==> src/rtl/alu_pkg.sv <==
// Shared ALU definitions: control encodings, flag positions, response payload
// and the control legality check used by the requester arbiter.
package alu_pkg;

    localparam int unsigned ALU_W  = 32;
    localparam int unsigned CTRL_W = 3;
    localparam int unsigned FLAG_W = 4;

    localparam logic [CTRL_W-1:0] ALU_ADD = 3'b000;
    localparam logic [CTRL_W-1:0] ALU_SUB = 3'b001;
    localparam logic [CTRL_W-1:0] ALU_AND = 3'b010;
    localparam logic [CTRL_W-1:0] ALU_OR  = 3'b011;
    localparam logic [CTRL_W-1:0] ALU_SLT = 3'b101;

    localparam int unsigned FLAG_N = 3;
    localparam int unsigned FLAG_Z = 2;
    localparam int unsigned FLAG_C = 1;
    localparam int unsigned FLAG_V = 0;

    // Payload captured into a response slot (tag is carried separately).
    typedef struct packed {
        logic [ALU_W-1:0]  result;
        logic [FLAG_W-1:0] flags;
        logic              err;
    } alu_rsp_t;

    function automatic logic ctrl_legal(input logic [CTRL_W-1:0] ctrl);
        case (ctrl)
            ALU_ADD, ALU_SUB, ALU_AND, ALU_OR, ALU_SLT: return 1'b1;
            default:                                    return 1'b0;
        endcase
    endfunction

endpackage

==> src/rtl/ALU_8.sv <==
// Shared 32-bit ALU: add/sub/and/or/slt with carry and overflow outputs.
// slt reports the raw sign of A-B without overflow correction.
module ALU_8
    import alu_pkg::*;
(
    input  logic [ALU_W-1:0]  a,
    input  logic [ALU_W-1:0]  b,
    input  logic [CTRL_W-1:0] ctrl,
    output logic [ALU_W-1:0]  result,
    output logic              zero,
    output logic              carry,
    output logic              overflow
);

    logic [ALU_W:0]   sum;
    logic [ALU_W-1:0] b_in;

    always_comb begin
        b_in     = ctrl[0] ? ~b : b;
        sum      = {1'b0, a} + {1'b0, b_in} + (ALU_W+1)'(ctrl[0]);
        carry    = sum[ALU_W] & ~ctrl[1];
        overflow = ~ctrl[1] & (a[ALU_W-1] ^ sum[ALU_W-1])
                 & ~(a[ALU_W-1] ^ b[ALU_W-1] ^ ctrl[0]);
        case (ctrl)
            ALU_ADD, ALU_SUB: result = sum[ALU_W-1:0];
            ALU_AND:          result = a & b;
            ALU_OR:           result = a | b;
            ALU_SLT:          result = {(ALU_W-1)'(0), sum[ALU_W-1]};
            default:          result = '0;
        endcase
        zero = (result == '0);
    end

endmodule

==> src/rtl/alu_arbiter.sv <==
// Round-robin arbiter sharing one ALU_8 between two requesters, with a
// single-entry registered response slot per requester.
module alu_arbiter
    import alu_pkg::*;
#(
    parameter int unsigned DATA_W = 32,
    parameter int unsigned TAG_W  = 4
) (
    input  logic              clk,
    input  logic              rst,

    input  logic              r0_valid,
    output logic              r0_ready,
    input  logic [DATA_W-1:0] r0_a,
    input  logic [DATA_W-1:0] r0_b,
    input  logic [2:0]        r0_ctrl,
    input  logic [TAG_W-1:0]  r0_tag,
    output logic              r0_rsp_valid,
    input  logic              r0_rsp_ready,
    output logic [DATA_W-1:0] r0_rsp_result,
    output logic [3:0]        r0_rsp_flags,
    output logic              r0_rsp_err,
    output logic [TAG_W-1:0]  r0_rsp_tag,

    input  logic              r1_valid,
    output logic              r1_ready,
    input  logic [DATA_W-1:0] r1_a,
    input  logic [DATA_W-1:0] r1_b,
    input  logic [2:0]        r1_ctrl,
    input  logic [TAG_W-1:0]  r1_tag,
    output logic              r1_rsp_valid,
    input  logic              r1_rsp_ready,
    output logic [DATA_W-1:0] r1_rsp_result,
    output logic [3:0]        r1_rsp_flags,
    output logic              r1_rsp_err,
    output logic [TAG_W-1:0]  r1_rsp_tag
);

    localparam int unsigned NREQ = 2;

    logic [NREQ-1:0]   req_valid;
    logic [NREQ-1:0]   rsp_ready;
    logic [NREQ-1:0]   slot_valid;
    logic [NREQ-1:0]   elig;
    logic [NREQ-1:0]   grant;
    logic              rr_ptr;

    logic [DATA_W-1:0] req_a    [NREQ];
    logic [DATA_W-1:0] req_b    [NREQ];
    logic [2:0]        req_ctrl [NREQ];
    logic [TAG_W-1:0]  req_tag  [NREQ];

    logic [DATA_W-1:0] alu_a;
    logic [DATA_W-1:0] alu_b;
    logic [2:0]        alu_ctrl;
    logic [TAG_W-1:0]  alu_tag;
    logic [DATA_W-1:0] alu_result;
    logic              alu_carry;
    logic              alu_ovf;
    logic              alu_zero_unused;
    logic              legal;

    alu_rsp_t          new_rsp;
    alu_rsp_t          slot_rsp [NREQ];
    logic [TAG_W-1:0]  slot_tag [NREQ];

    assign req_valid   = {r1_valid, r0_valid};
    assign rsp_ready   = {r1_rsp_ready, r0_rsp_ready};
    assign req_a[0]    = r0_a;
    assign req_a[1]    = r1_a;
    assign req_b[0]    = r0_b;
    assign req_b[1]    = r1_b;
    assign req_ctrl[0] = r0_ctrl;
    assign req_ctrl[1] = r1_ctrl;
    assign req_tag[0]  = r0_tag;
    assign req_tag[1]  = r1_tag;

    // A requester whose own slot is stuck never blocks the other one.
    always_comb begin
        elig  = req_valid & (~slot_valid | rsp_ready);
        grant = '0;
        if (!rst) begin
            grant = '0;
        end else if (&elig) begin
            grant[rr_ptr] = 1'b1;
        end else begin
            grant = elig;
        end
    end

    assign r0_ready = grant[0];
    assign r1_ready = grant[1];

    // Pointer moves to the loser only when both requesters contended.
    always_ff @(posedge clk) begin
        if (!rst) begin
            rr_ptr <= 1'b0;
        end else if (&elig) begin
            rr_ptr <= ~rr_ptr;
        end
    end

    always_comb begin
        alu_a    = grant[1] ? req_a[1]    : req_a[0];
        alu_b    = grant[1] ? req_b[1]    : req_b[0];
        alu_ctrl = grant[1] ? req_ctrl[1] : req_ctrl[0];
        alu_tag  = grant[1] ? req_tag[1]  : req_tag[0];
    end

    ALU_8 u_alu (
        .a        (alu_a),
        .b        (alu_b),
        .ctrl     (alu_ctrl),
        .result   (alu_result),
        .zero     (alu_zero_unused),
        .carry    (alu_carry),
        .overflow (alu_ovf)
    );

    // Illegal ops return a zero result but keep the computed C/V flags.
    always_comb begin
        legal                  = ctrl_legal(alu_ctrl);
        new_rsp                = '0;
        new_rsp.result         = legal ? alu_result : '0;
        new_rsp.flags[FLAG_N]  = new_rsp.result[DATA_W-1];
        new_rsp.flags[FLAG_Z]  = (new_rsp.result == '0);
        new_rsp.flags[FLAG_C]  = alu_carry;
        new_rsp.flags[FLAG_V]  = alu_ovf;
        new_rsp.err            = ~legal;
    end

    // Per-requester response slot: load beats drain, so no bubble on overlap.
    for (genvar i = 0; i < NREQ; i++) begin : g_slot
        always_ff @(posedge clk) begin
            if (!rst) begin
                slot_valid[i] <= 1'b0;
                slot_rsp[i]   <= '0;
                slot_tag[i]   <= '0;
            end else if (grant[i]) begin
                slot_valid[i] <= 1'b1;
                slot_rsp[i]   <= new_rsp;
                slot_tag[i]   <= alu_tag;
            end else if (slot_valid[i] && rsp_ready[i]) begin
                slot_valid[i] <= 1'b0;
            end
        end
    end

    assign r0_rsp_valid  = slot_valid[0];
    assign r0_rsp_result = slot_rsp[0].result;
    assign r0_rsp_flags  = slot_rsp[0].flags;
    assign r0_rsp_err    = slot_rsp[0].err;
    assign r0_rsp_tag    = slot_tag[0];

    assign r1_rsp_valid  = slot_valid[1];
    assign r1_rsp_result = slot_rsp[1].result;
    assign r1_rsp_flags  = slot_rsp[1].flags;
    assign r1_rsp_err    = slot_rsp[1].err;
    assign r1_rsp_tag    = slot_tag[1];

endmodule

==> config.mk <==
export PLATFORM = asap7
export DESIGN_NAME = alu_arbiter
export DESIGN_NICKNAME = d
export VERILOG_FILES = /design/src/rtl/alu_pkg.sv /design/src/rtl/ALU_8.sv /design/src/rtl/alu_arbiter.sv
export SDC_FILE = /design/constraint.sdc
export NUM_CORES = 1
export LEC_CHECK = 0
export ABC_AREA = 0
export BUFFER_PORTS_ARGS = -buffer_cell BUFx2_ASAP7_75t_R
export CAP_MARGIN = 15
export CELL_PAD_IN_SITES_DETAIL_PLACEMENT = 1
export CELL_PAD_IN_SITES_GLOBAL_PLACEMENT = 1
export CORE_MARGIN = 1.2
export CORE_UTILIZATION = 47
export CORNER = TC
export DETAILED_ROUTE_END_ITERATION = 16
export GPL_ROUTABILITY_DRIVEN = 0
export HOLD_SLACK_MARGIN = 15.0
export PLACE_DENSITY_LB_ADDON = 0.1
export SLEW_MARGIN = 20
export SYNTH_ARGS = -nofsm -noshare
export SYNTH_HDL_FRONTEND = slang
export SYNTH_SLANG_ARGS = --single-unit
==> constraint.sdc <==
# times in ps, capacitances in fF
create_clock -name clk -period 1195 [get_ports clk]
set_clock_uncertainty 20 [all_clocks]
set_input_delay 59.75 -clock clk [delete_from_list [all_inputs] [get_ports clk]]
set_output_delay 59.75 -clock clk [all_outputs]
set_load 0.5 [all_outputs]
Word-level counts from Yosys, hierarchy flattened
Memory sizes are Yosys's and may differ from the RTL's.
Index checks and enable logic that the tools add are counted.
{"block": "word_totals", "ram_bits": 82, "latchBits": 0, "n_memories": 2, "romBits": 0, "inputBits": 148, "regBits": 3, "wordCells": 70}
{"name": "slot_rsp", "depth": 2, "width": 37, "read_ports": 2, "rd_clocked_by_memory_dff": 0, "write_ports": 2, "line": "alu_arbiter.sv:64", "source": "alu_rsp_t slot_rsp [NREQ];"}
{"name": "slot_tag", "depth": 2, "width": 4, "read_ports": 2, "rd_clocked_by_memory_dff": 0, "write_ports": 2, "line": "alu_arbiter.sv:65", "source": "logic [TAG_W-1:0] slot_tag [NREQ];"}
{"block": "classes", "n_eq_ne": 4, "div": 0, "mux": 27, "n_addsub": 2, "multipliers": 0, "shifts": 0, "bitwise": 20, "n_reduce_logical": 10, "n_lt_le_gt_ge": 2}
{"op": "32-bit 2-to-1 mux", "count": 4}
{"op": "32-bit case mux with 4 select lines", "count": 1}
{"op": "37-bit 2-to-1 mux", "count": 2}
{"op": "32-bit by 32-bit adder with 33-bit output", "count": 1}
{"op": "33-bit by 1-bit adder with 33-bit output", "count": 1}
{"op": "32-bit bitwise AND", "count": 1}
{"op": "32-bit logical NOT", "count": 1}
{"op": "32-bit inverter", "count": 1}
{"op": "32-bit OR", "count": 1}
{"op": "1-bit 2-to-1 mux", "count": 13}
{"op": "4-bit 2-to-1 mux", "count": 3}
{"op": "3-bit by 2-bit equality test with 1-bit output (second input constant)", "count": 2}
{"op": "5-bit OR reduction", "count": 1}
{"op": "2-bit 2-to-1 mux", "count": 2}
{"op": "1-bit inverter", "count": 4}
{"op": "1-bit OR", "count": 4}
{"op": "2-bit nonzero test", "count": 2}
{"op": "1-bit bitwise AND", "count": 3}
{"op": "3-bit by 1-bit equality test with 1-bit output (second input constant)", "count": 1}
{"op": "3-bit equality test (second input constant)", "count": 1}
{"op": "1-bit logical AND", "count": 3}
{"op": "3-bit logical NOT", "count": 1}
{"op": "3-bit 2-to-1 mux", "count": 1}
{"op": "1-bit XOR", "count": 3}
{"op": "8 further kinds", "count": 8}

Logic depth before layout (Yosys ltp)
Gate-level depths: netlist of the first run.
{"block": "depth", "depth_word": 15, "ltp_mapped": 19, "ltp_nobuf": 17}

Modules after synthesis
A second synthesis of the first run with hierarchy kept.
{"block": "hier_totals", "hier_cells": 1362, "hier_area_um2": 150.538}
{"module": "ALU_8", "instances": 1, "cells_each": 894, "area_per_inst_um2": 93.589}
{"module": "alu_arbiter", "instances": 1, "cells_each": 468, "area_per_inst_um2": 56.949}

Worst setup path before layout of the first run
OpenSTA, ideal clock, no wires.
{"block": "synth_path", "path_kind": "register to register", "from": "reg rr_ptr", "to": "mem slot_rsp[1][3] (netlist name)", "arrival_time_ps": 636.8, "setup_time_ps": 17.5, "required_ps": 1157.5, "period_less_slack_ps": 674.3, "path_stages_with_launch": 19, "n_path_buf": 2, "path_slack_ps": 520.7, "cell_sequence": "DFFHQNx1 OA211x2 BUFx6f OR3x2 BUFx3 AO21x1 INVx1 FAx1 OA211x2 OA31x2 AO21x2 AO32x1 AO221x1 XOR2x2 OA21x2 AND5x1 AND4x1 AND4x1 AO21x2"}
{"item": "from (decl)", "line": "alu_arbiter.sv:46", "source": "logic rr_ptr;"}
{"item": "from (signal assigned)", "line": "alu_arbiter.sv:99", "source": "rr_ptr <= ~rr_ptr;"}
{"item": "to (decl)", "line": "alu_arbiter.sv:64"}

==> metrics.yaml, run 1 <==
status: "finished, final reports clean"
drc: 0
ios: 234
area_delta_synth_final_pct: 11.6
die_x_um: 20.2
fin_area_um2: 167
drtIter0Drc: 350
period_share_pct: 81.7
first_pass_iters: 4
syn_avg_cell_area_um2: 0.114
fmax_mhz: 1020
report.final.slew_viol_count: 0
rsz0062_at_grt: "false"
crit_buf_inv: 2
async_flop_share_pct: 0
setup_viol: 0
antenna_cells: 0
post_drt_wl_per_cell_um: 2.73
worst-path-stages: 15
tns_ps: 0
core_um2: 312
slew_headroom_pct: 8.62
hold_viol: 0
p_comb_share_pct: 56.6
cap_violations: 0
track_usage_pct: 12.5
vias_per_cell: 8.33
p_sw_mw: 0.139
numPlacedInstances: 1591
path_cells: "OA211x2, OR3x2, INVx4, BUFx6f, NAND2x1, AO22x1, OR3x1, OR5x1, AND4x1, OA21x2, XNOR2x1, AOI22x1, AND4x1, AND4x1, AO21x2"
cp_max_fo: 93
power.internal_mw: 0.234
post-cts-setup-buffers: 0
hold_class: "in2reg"
cts_root_buf: "BUFx4"
clk_latency_ps: 65
cts.clk_slew.worst_paths_ps: 27
hold_depth: 3
wl_m3_um: 1960
stdcell_count: 1617
critPathKind: "reg2reg"
critical_path.top_delay_family: "simple AND/OR/NAND/NOR gates"
p_leak_nw: 140
ys_ff_latch: 83
ir_worst_vdd_mv: 0.711
cts_buffers: 9
pwr_density_cell_mw_per_mm2: 2230
die_area_um2: 410
clockBufferDepth: 2
seq_power_share_pct: 25.7
tightest_slew_ps: 292
crit_path_end_kind: "register"
htree_num_levels: 3
dieHeight_um: 20.2
port-buffer-count: 233
swShare_pct: 37.4
antenna_left: 0
grt_pass1_wl_um: 6600
seq_area_frac_synth_pct: 16.2
place_area_um2: 164
grt-ovfl-total: 0
syn-cell-area_um2: 150
grt_pass1_vias: 12100
path_common_cell: "AND4x1"
period_needed_ps: 976
grt_max_degree: 95
worst_slack_ps: 219
synth_cell_types: 46
wl_m4_um: 517
m2Wirelength_um: 1830
cp.required_ps: 1226
fill_cells: 2385
start_util_pct: 48.0
layout.nets: 1632
drive_above_1_share_pct: 48.0
clock_sinks: 83
yosys_warnings: 1
ys.flop_type: "DFFHQNx1"
crit_arrival_ps: 1007
vias: 13500
cp_slowest_cell: "OR3x2"
synth_cells: 1314
fp-row-count: 65
drt-total-wl_um: 4420
crit_path_max_incr_delay_ps: 108
clockPowerShare_pct: 17.7
whs_ps: 18.8
worstRegToRegCells: 15
startpoint_type: "register"
dpl.hpwl_um: 3360
syn-num-nets: 1463
dp_slack_ps: 274
cts_tree: "done"
==> path summary, 6_finish.rpt <==
kind,slack (ps),startpoint,to
worst min register to register,43,slot_rsp[1][20],slot_rsp[1][20]
worst min-delay path,19,r1_ctrl[2],slot_rsp[1][0]
worst max-delay path,219,rr_ptr,slot_rsp[1][3]
worst max register to register,219,rr_ptr,slot_rsp[1][3]
==> what timing repair did <==
action,CTS,global route
hold buffers,11,0
hold endpoints to repair,6,0
gates resized for setup,0,0
==> registers in the layout (all words and copies together) (netlist names) <==
register / count
rr_ptr: 1
slot_rsp: 72
r0_rsp_valid: 1
slot_tag: 8
r1_rsp_valid: 1
==> synth_stat cells, types with 2 or more instances <==
library cell  count  area (um2)
AO22x1           22        2.89
DFFHQNx1         83        24.2
NAND3x1           8        1.28
OR2x2            33        2.89
XNOR2x1           4       0.700
NOR3x1            5       0.802
OA31x2            4       0.875
NOR2x1           16        1.40
OR5x1            47        5.48
AOI21x1          27        3.15
OA211x2          93        10.8
AND3x1           59        5.16
AO32x1           12        1.40
BUFx4f            2       0.233
AND2x2           73        6.39
MAJx2            47        6.17
AO31x2            3       0.700
OR4x1            16        1.63
AO21x2            3       0.306
AND5x1            5       0.583
AND4x1           12        1.22
AO21x1          136        11.9
BUFx3            10       0.875
XNOR2x2          62        9.94
OA22x2            3       0.437
OAI22x1           2       0.292
BUFx2            81        5.90
BUFx6f            3       0.437
AO221x1           8        1.17
OA21x2           54        5.51
INVx1           135        5.90
AOI211x1          3       0.525
XOR2x2           58        9.30
OAI21x1          39        4.55
NAND2x1          95        8.31
AO211x2           4       0.933
AOI22x1           9        1.31
OR3x1            30        2.62
==> layout by cell type (no fill, tap or decap), drive strengths merged <==
| cell | n |
|---|---|
| BUF | 269 |
| AO21 | 139 |
| INV | 137 |
| NAND2 | 95 |
| OA211 | 93 |
| DFFHQN | 83 |
| AND2 | 73 |
| XNOR2 | 66 |
| AND3 | 59 |
| XOR2 | 58 |
| OA21 | 54 |
| MAJ | 47 |
| OR5 | 47 |
| OAI21 | 39 |
| OR2 | 33 |
| OR3 | 31 |
| AOI21 | 27 |
| AO22 | 22 |
| OR4 | 16 |
| NOR2 | 16 |
| AND4 | 13 |
| AO32 | 12 |
| AOI22 | 9 |
| AO221 | 8 |
| NAND3 | 8 |
| AND5 | 5 |
| NOR3 | 5 |
| OA31 | 4 |
| AO211 | 4 |
| AO31 | 3 |
| AOI211 | 3 |
| OA22 | 3 |
| OAI22 | 2 |
| OA221 | 1 |
| AO33 | 1 |
| AOI221 | 1 |
| FA | 1 |
==> kinds of logic (layout without fill, tap and decap cells) <==
group | after synthesis | in the layout | share of synthesized area [%]
AOI/OAI and AO/OA | 425 | 425 | 31.7
and+or+nand+nor | 401 | 401 | 25.4
buffers and inverters | 233 | 406 | 9.15
xor gates and xnor gates | 124 | 124 | 13.3
DFF | 83 | 83 | 16.2
adders and majority gates | 48 | 48 | 4.26
==> worst min-delay path: cells and delay by family <==
family	cells	cell delay (ps)
AND/OR/NAND/NOR	1	21
buffers and inverters	1	17
AO/OA/AOI/OAI	1	19
==> power by group through the flow <==
| stage | clock network, mW | logic, mW | registers (mW) |
|---|---|---|---|
| floorplan | 0 | 0.171 | 0.0988 |
| global placement | 0 | 0.208 | 0.0991 |
| detailed placement | 0 | 0.209 | 0.0992 |
| global route | 0.0688 | 0.220 | 0.0961 |
| CTS | 0.0665 | 0.210 | 0.0958 |
| finish | 0.0662 | 0.211 | 0.0957 |
==> routing by layer <==
layer	global-route usage, %	part of all wire [%]
M2	32.2	41
M3	23.2	44
M4	3.11	12
M5	2.28	2.5
M6	0	0
M7	0	0
==> area by class of cell <==
cell class	count	area (um2)	share of cell area, %
Clock inverter	1	0.0729	0.0437
Inverter	136	6.01	3.60
Multi-Input combinational cell	998	112	66.9
Tap cell	130	3.79	2.27
Timing Repair Buffer	255	18.9	11.3
Sequential cell	83	24.2	14.5
Clock buffer	14	2.27	1.36
==> stage by stage <==
stage	power, mW	util (%)
6_report	0.373	53.5
5_1_grt	0.385	53.5
4_1_cts	0.373	53.5
3_5_place_dp	0.308	52.5
3_3_place_gp	0.307	52.5
2_1_floorplan	0.269	-
Power figures use the tool's default switching activity.
==> inputs of run 2 (changes only) <==
- CORE_UTILIZATION: 47 -> 40
- clock period: 1195 -> 850 ps (I/O delays scaled with it)
==> run 2 against run 1 <==
  * Worst hold slack improved by 4.9 ps
  * Critical endpoint unchanged
  * Clock-buffer cell count grew 1
  * Highest routed layer unchanged
  * Sequential power rose by 41%
  * Largest power group unchanged
  * Critical path type unchanged
  * First-iteration DRC count fell by 38%
  * Sequential cell count did not move
  * Clock power up 3%
==> metrics.yaml, run 2 (synthesis results as in run 1) <==
final_cell_mix: "BUFx2 (264), AO21x1 (135), INVx1 (134), NAND2x1 (95), OA211x2 (93)"  # was BUFx2 (245), AO21x1 (135), INVx1 (134), NAND2x1 (95), OA211x2 (93)
largest_register_ffs: 72  # unchanged
cts_tree: "done"  # unchanged
slew_headroom_pct: 34.0  # was 8.62%
cap_violations: 0  # unchanged
grt_pass1_wl_um: 7140  # was 6600 um
port-buffer-count: 233  # unchanged
drc: 0  # unchanged
multi_input_area_um2: 112  # unchanged
grt_max_degree: 74  # was 95
core_um2: 370  # was 312 um2
ctsResizeCount: 0  # unchanged
period_needed_ps: 749  # was 976 ps
ios: 234  # unchanged
dpl.hpwl_um: 3760  # was 3360 um
hold_depth: 5  # was 3
startpoint_type: "register"  # unchanged
grt_pass1_vias: 12100  # about the same
track_usage_pct: 11.8  # was 12.5%
drtIter0Drc: 218  # was 350
area_delta_synth_final_pct: 12.7  # was 11.6%
drt-total-wl_um: 4810  # was 4420 um
die_x_um: 21.7  # was 20.2 um
post_drt_wl_per_cell_um: 2.91  # was 2.73 um
pwr_density_cell_mw_per_mm2: 2990  # was 2230 mW/mm2
die_area_um2: 472  # was 410 um2
total_power_mw: 0.504  # was 0.373 mW
tns_ps: 0  # unchanged
antenna_left: 0  # unchanged
start_util_pct: 40.5  # was 48.0%
fp-row-count: 71  # was 65
critPathKind: "reg2reg"  # unchanged
vias_per_cell: 8.16  # was 8.33
top_regs: "slot_rsp: 72 flops, slot_tag: 8 flops"  # unchanged
stdcell_count: 1654  # was 1,617
crit_arrival_ps: 782  # was 1007 ps
dieHeight_um: 21.7  # was 20.2 um
tightest_slew_ps: 211  # was 292 ps
hold_class: "in2reg"  # unchanged
worstRegToRegCells: 15  # unchanged
fmax_mhz: 1340  # was 1020 MHz
cts_root_buf: "BUFx4"  # unchanged
fill_cells: 2666  # was 2,385
p_leak_nw: 142  # was 140 nW
crit_path_max_incr_delay_ps: 77  # was 108 ps
cts_buffers: 9  # unchanged
period_share_pct: 88.1  # was 81.7%
cp_slowest_cell: "OR3x2"  # unchanged
crit_path_end_kind: "register"  # unchanged
layout.nets: 1656  # was 1,632
vias: 13500  # about the same
hold_viol: 0  # unchanged
cp_max_fo: 35  # was 93
first_pass_iters: 5  # was 4
clock_sinks: 83  # unchanged
cp.required_ps: 883  # was 1226 ps
numPlacedInstances: 1610  # was 1,591
ir_worst_vdd_mv: 0.960  # was 0.711 mV
htree_num_levels: 3  # unchanged
cts.clk_slew.worst_paths_ps: 25  # was 27 ps
drive_above_1_share_pct: 48.9  # was 48.0%
antenna_cells: 0  # unchanged
grt-ovfl-total: 0  # unchanged
regMostFlops: "slot_rsp"  # unchanged
report.final.slew_viol_count: 0  # unchanged
status: "finished, final reports clean"  # unchanged
final_common_cell: "BUFx2"  # unchanged
seq_area_um2: 24.2  # unchanged
path_cells: "OA211x2, OR3x2, INVx4, BUFx6f, OA21x2, AND4x2, AND3x1, AND5x1, OR4x1, XNOR2x1, AOI22x1, AND5x1, AND4x1, AND4x1, AO21x2"  # was OA211x2, OR3x2, INVx4, BUFx6f, NAND2x1, AO22x1, OR3x1, OR5x1, AND4x1, OA21x2, XNOR2x1, AOI22x1, AND4x1, AND4x1, AO21x2
clockBufferDepth: 2  # unchanged
setup_viol: 0  # unchanged
clk_latency_ps: 65  # about the same
rsz0062_at_grt: "false"  # unchanged
-- run 2: changes by cell type in the layout (fill, tap and decap cells not counted), sizes merged --
cell  previous run  this run
BUF            269       294
-- run 2: through the flow --
step                      instance area, um2  utilization, %  setup slack (ps)  hold WS [ps]
after floorplan                          150               -               176          31.5
after global placement                   165            44.6               124          43.4
after detailed placement                 165            44.6               113          44.2
after CTS                                169            45.6               114          22.1
after global routing                     169            45.6              83.1          21.5
final                                    169            45.6               101          23.7
-- run 2: final cells by class --
class                           count  share of cell area [%]
Clock buffer                       15                   0.882
Clock inverter                      1                  0.0432
Inverter                          136                    3.56
Multi-Input combinational cell    998                    66.3
Sequential cell                    83                    14.4
Tap cell                          142                    2.46
Timing Repair Buffer              279                    12.4
-- run 2: path summary, 6_finish.rpt --
| path | start | end | slack (ps) |
|---|---|---|---|
| setup / recovery | rr_ptr | slot_rsp[1][3] | 101 |
| hold / removal | r0_ctrl[1] | slot_rsp[1][0] | 24 |
| setup reg to reg | rr_ptr | slot_rsp[1][3] | 101 |
| hold reg to reg | slot_rsp[1][20] | slot_rsp[1][20] | 45 |
-- run 2: metal layers --
| metal | up-vias | global-route usage, % | wire length, um |
|---|---|---|---|
| M1 | 5069 | - | - |
| M2 | 7568 | 30.3 | 2130 |
| M3 | 755 | 22.2 | 2160 |
| M4 | 108 | 2.67 | 404 |
| M5 | 0 | 2.05 | 110 |
| M6 | 0 | 0 | 0 |
| M7 | - | 0 | 0 |
-- run 2: report_power, final --
part           total [mW]  leakage (nW)  internal, mW  switching, mW
combinational       0.302           121         0.147          0.155
clock              0.0679          1.77        0.0294         0.0385
sequential          0.135          18.5         0.130        0.00486
-- run 2: worst max-delay path: cells and delay by family, from the launching register on --
family                 cells  cell delay (ps)
AO/OA/AOI/OAI              4              137
XOR/XNOR                   1               20
buffers and inverters      2              110
flip-flops                 1               74
AND/OR/NAND/NOR            8              345
-- run 2: repair_timing --
action	in CTS	in global routing
setup buffers	0	0
hold endpoints to repair	17	0
hold buffers	28	0
==> inputs of run 3 (changes only) <==
- BUFFER_PORTS_ARGS: -buffer_cell BUFx2_ASAP7_75t_R -> unset
- CORE_UTILIZATION: 40 -> 45
- DONT_BUFFER_PORTS: unset -> 1
- PLACE_DENSITY: unset -> 0.8
- PLACE_DENSITY_LB_ADDON: 0.1 -> unset
==> run 3 against run 2 <==
  * Cell count decreased by 14%
  * Die area decreased by 9.9%
  * Register-to-register slack worse by 20 ps
  * Power grew 3.1%
  * Via count down 4.4%
  * Global-route usage up 0.55 points
  * Maximum frequency fell by 2.6%
  * First-iteration DRC count up 52%
==> metrics.yaml, run 3 (synthesis results as in run 1) <==
port-buffer-count: 0  # was 233
dieHeight_um: 20.6  # was 21.7 um
top_regs: "slot_rsp: 72 flops, slot_tag: 8 flops"  # unchanged
drt-total-wl_um: 4580  # was 4810 um
r2r_start: "rr_ptr"  # unchanged
drtIter0Drc: 331  # was 218
clockPowerShare_pct: 22.0  # was 13.5%
pwr_density_cell_mw_per_mm2: 3370  # was 2990 mW/mm2
reg2reg_to: "slot_rsp[1][3]"  # unchanged
clock_sinks: 83  # unchanged
crit_path_max_incr_delay_ps: 75  # was 77 ps
dpl.hpwl_um: 3430  # was 3760 um
clk_latency_ps: 66  # was 65 ps
regMostFlops: "slot_rsp"  # unchanged
cp_max_fo: 103  # was 35
cts_root_buf: "BUFx4"  # unchanged
fin_area_um2: 154  # was 169 um2
antenna_cells: 0  # unchanged
power.internal_mw: 0.331  # was 0.306 mW
htree_num_levels: 3  # unchanged
status: "finished, final reports clean"  # unchanged
startpoint_type: "register"  # unchanged
slew_headroom_pct: 11.7  # was 34.0%
fill_cells: 2250  # was 2,666
post_drt_wl_per_cell_um: 3.21  # was 2.91 um
crit_arrival_ps: 802  # was 782 ps
cts.clk_slew.worst_paths_ps: 27  # was 25 ps
cp_slowest_cell: "DFFHQNx1"  # was OR3x2
ir_worst_vdd_mv: 1.25  # was 0.960 mV
tns_ps: 0  # unchanged
critPathKind: "reg2reg"  # unchanged
p_comb_share_pct: 52.1  # was 59.8%
rrSetupSlack_ps: 82  # was 101 ps
largest_register_ffs: 72  # unchanged
crit_path_end_kind: "register"  # unchanged
cap_violations: 0  # unchanged
track_usage_pct: 12.3  # was 11.8%
start_util_pct: 46.3  # was 40.5%
vias_per_cell: 9.04  # was 8.16
min_to: "slot_rsp[1][20]"  # was slot_rsp[1][0]
grt_pass1_vias: 11400  # was 12,100
antenna_left: 0  # unchanged
worstRegToRegCells: 15  # unchanged
cts_buffers: 9  # unchanged
die_area_um2: 426  # was 472 um2
vias: 12900  # was 13,500
path_cells: "OA211x2, OR3x2, INVx4, BUFx24, OA21x2, AND4x2, AND3x1, AND5x1, OR4x1, XNOR2x1, AOI22x1, AND5x1, AND4x1, AND4x1, AO21x2"  # was OA211x2, OR3x2, INVx4, BUFx6f, OA21x2, AND4x2, AND3x1, AND5x1, OR4x1, XNOR2x1, AOI22x1, AND5x1, AND4x1, AND4x1, AO21x2
first_pass_iters: 4  # was 5
cp.required_ps: 884  # was 883 ps
period_share_pct: 90.4  # was 88.1%
seq_power_share_pct: 25.9  # was 26.7%
period_needed_ps: 768  # was 749 ps
tightest_slew_ps: 283  # was 211 ps
fp-row-count: 66  # was 71
die_x_um: 20.6  # was 21.7 um
clockBufferDepth: 2  # unchanged
drive_above_1_share_pct: 40.3  # was 48.9%
grt-ovfl-total: 0  # unchanged
final_common_cell: "AO21x1"  # was BUFx2
ios: 234  # unchanged
setup_viol: 0  # unchanged
grt_max_degree: 104  # was 74
place_area_um2: 147  # was 165 um2
p_leak_nw: 126  # was 142 nW
fmax_mhz: 1300  # was 1340 MHz
hold_viol: 0  # unchanged
area_delta_synth_final_pct: 3.03  # was 12.7%
core_um2: 323  # was 370 um2
p_sw_mw: 0.189  # was 0.198 mW
rsz0062_at_grt: "false"  # unchanged
final_cell_mix: "AO21x1 (135), INVx1 (134), NAND2x1 (95), OA211x2 (93), DFFHQNx1 (83)"  # was BUFx2 (264), AO21x1 (135), INVx1 (134), NAND2x1 (95), OA211x2 (93)
grt_pass1_wl_um: 6700  # was 7140 um
post-cts-setup-buffers: 0  # unchanged
layout.nets: 1439  # was 1,656
min_from: "r0_b[15]"  # was r0_ctrl[1]
hold_depth: 4  # was 5
swShare_pct: 36.3  # was 39.3%
drc: 0  # unchanged
report.final.slew_viol_count: 0  # unchanged
cts_tree: "done"  # unchanged
hold_class: "in2reg"  # unchanged
[run 3: cell count changes in the layout (fill, tap and decap cells not counted)]
cell / change
CKINVDCx5p33: +1
INVx3: -1
BUFx2: -216
BUFx3: -1
INVx6: +1
BUFx6f: -3
BUFx4f: -2
BUFx10: -1
BUFx24: +5
[run 3: metrics by stage]
step	hold WS [ps]	util, %	worst slack [ps]	total power, mW	std cells
floorplan	31.5	-	176	0.379	1314
global placement	32.3	45.6	143	0.399	1363
detailed placement	32.3	45.6	136	0.402	1363
CTS	16.2	47.7	135	0.517	1427
global route	17.3	47.7	76.0	0.534	1427
finish	17.7	47.7	81.6	0.520	1427
[run 3: worst max path at each step]
| stage | startpoint | cells after the start | to |
|---|---|---|---|
| global route | rr_ptr | 15 | slot_rsp[0][3] |
| global placement | rr_ptr | 15 | slot_rsp[1][3] |
| CTS | rr_ptr | 15 | slot_rsp[1][3] |
| finish | rr_ptr | 15 | slot_rsp[1][3] |
| floorplan | rr_ptr | 18 | slot_rsp[1][3] |
| detailed placement | rr_ptr | 15 | slot_rsp[1][3] |
[run 3: power groups by stage]
stage | logic, mW | registers [mW] | clock network [mW]
after detailed placement | 0.262 | 0.139 | 0
after floorplan | 0.240 | 0.139 | 0
after CTS | 0.269 | 0.135 | 0.114
after global placement | 0.260 | 0.139 | 0
final | 0.271 | 0.135 | 0.114
after global routing | 0.281 | 0.135 | 0.118
[run 3: timing repair]
action                                  CTS  global route
endpoints found under the setup margin    0             0
hold endpoints to repair                 82             0
hold buffers                             48             0
gates resized for setup                   0             0
[run 3: critical path, delay by kind of cell, from the launching register on]
family	cells	cell delay (ps)
simple gates	8	325
buf+inv	2	70
xor+xnor	1	17
compound gates	4	162
flops	1	75
[run 3: layout make-up]
class	count	area (um2)	share of cell area, %
clock buffers	14	2.78	1.81
multi-input cells	998	112	72.5
inverters	136	6.01	3.90
flip-flops and latches	83	24.2	15.7
well taps	132	3.85	2.50
repair buffers	62	5.13	3.33
clock inverters	2	0.437	0.284
[run 3: metal layers]
layer	part of all wire [%]	vias up	wire length (um)	GRT usage (%)
M6	0	0	0	0
M4	16	125	722	5.42
M7	0	-	0	0
M1	-	4637	-	-
M3	42	1037	1940	21.9
M5	3.8	2	174	3.14
M2	38	7101	1740	30.0
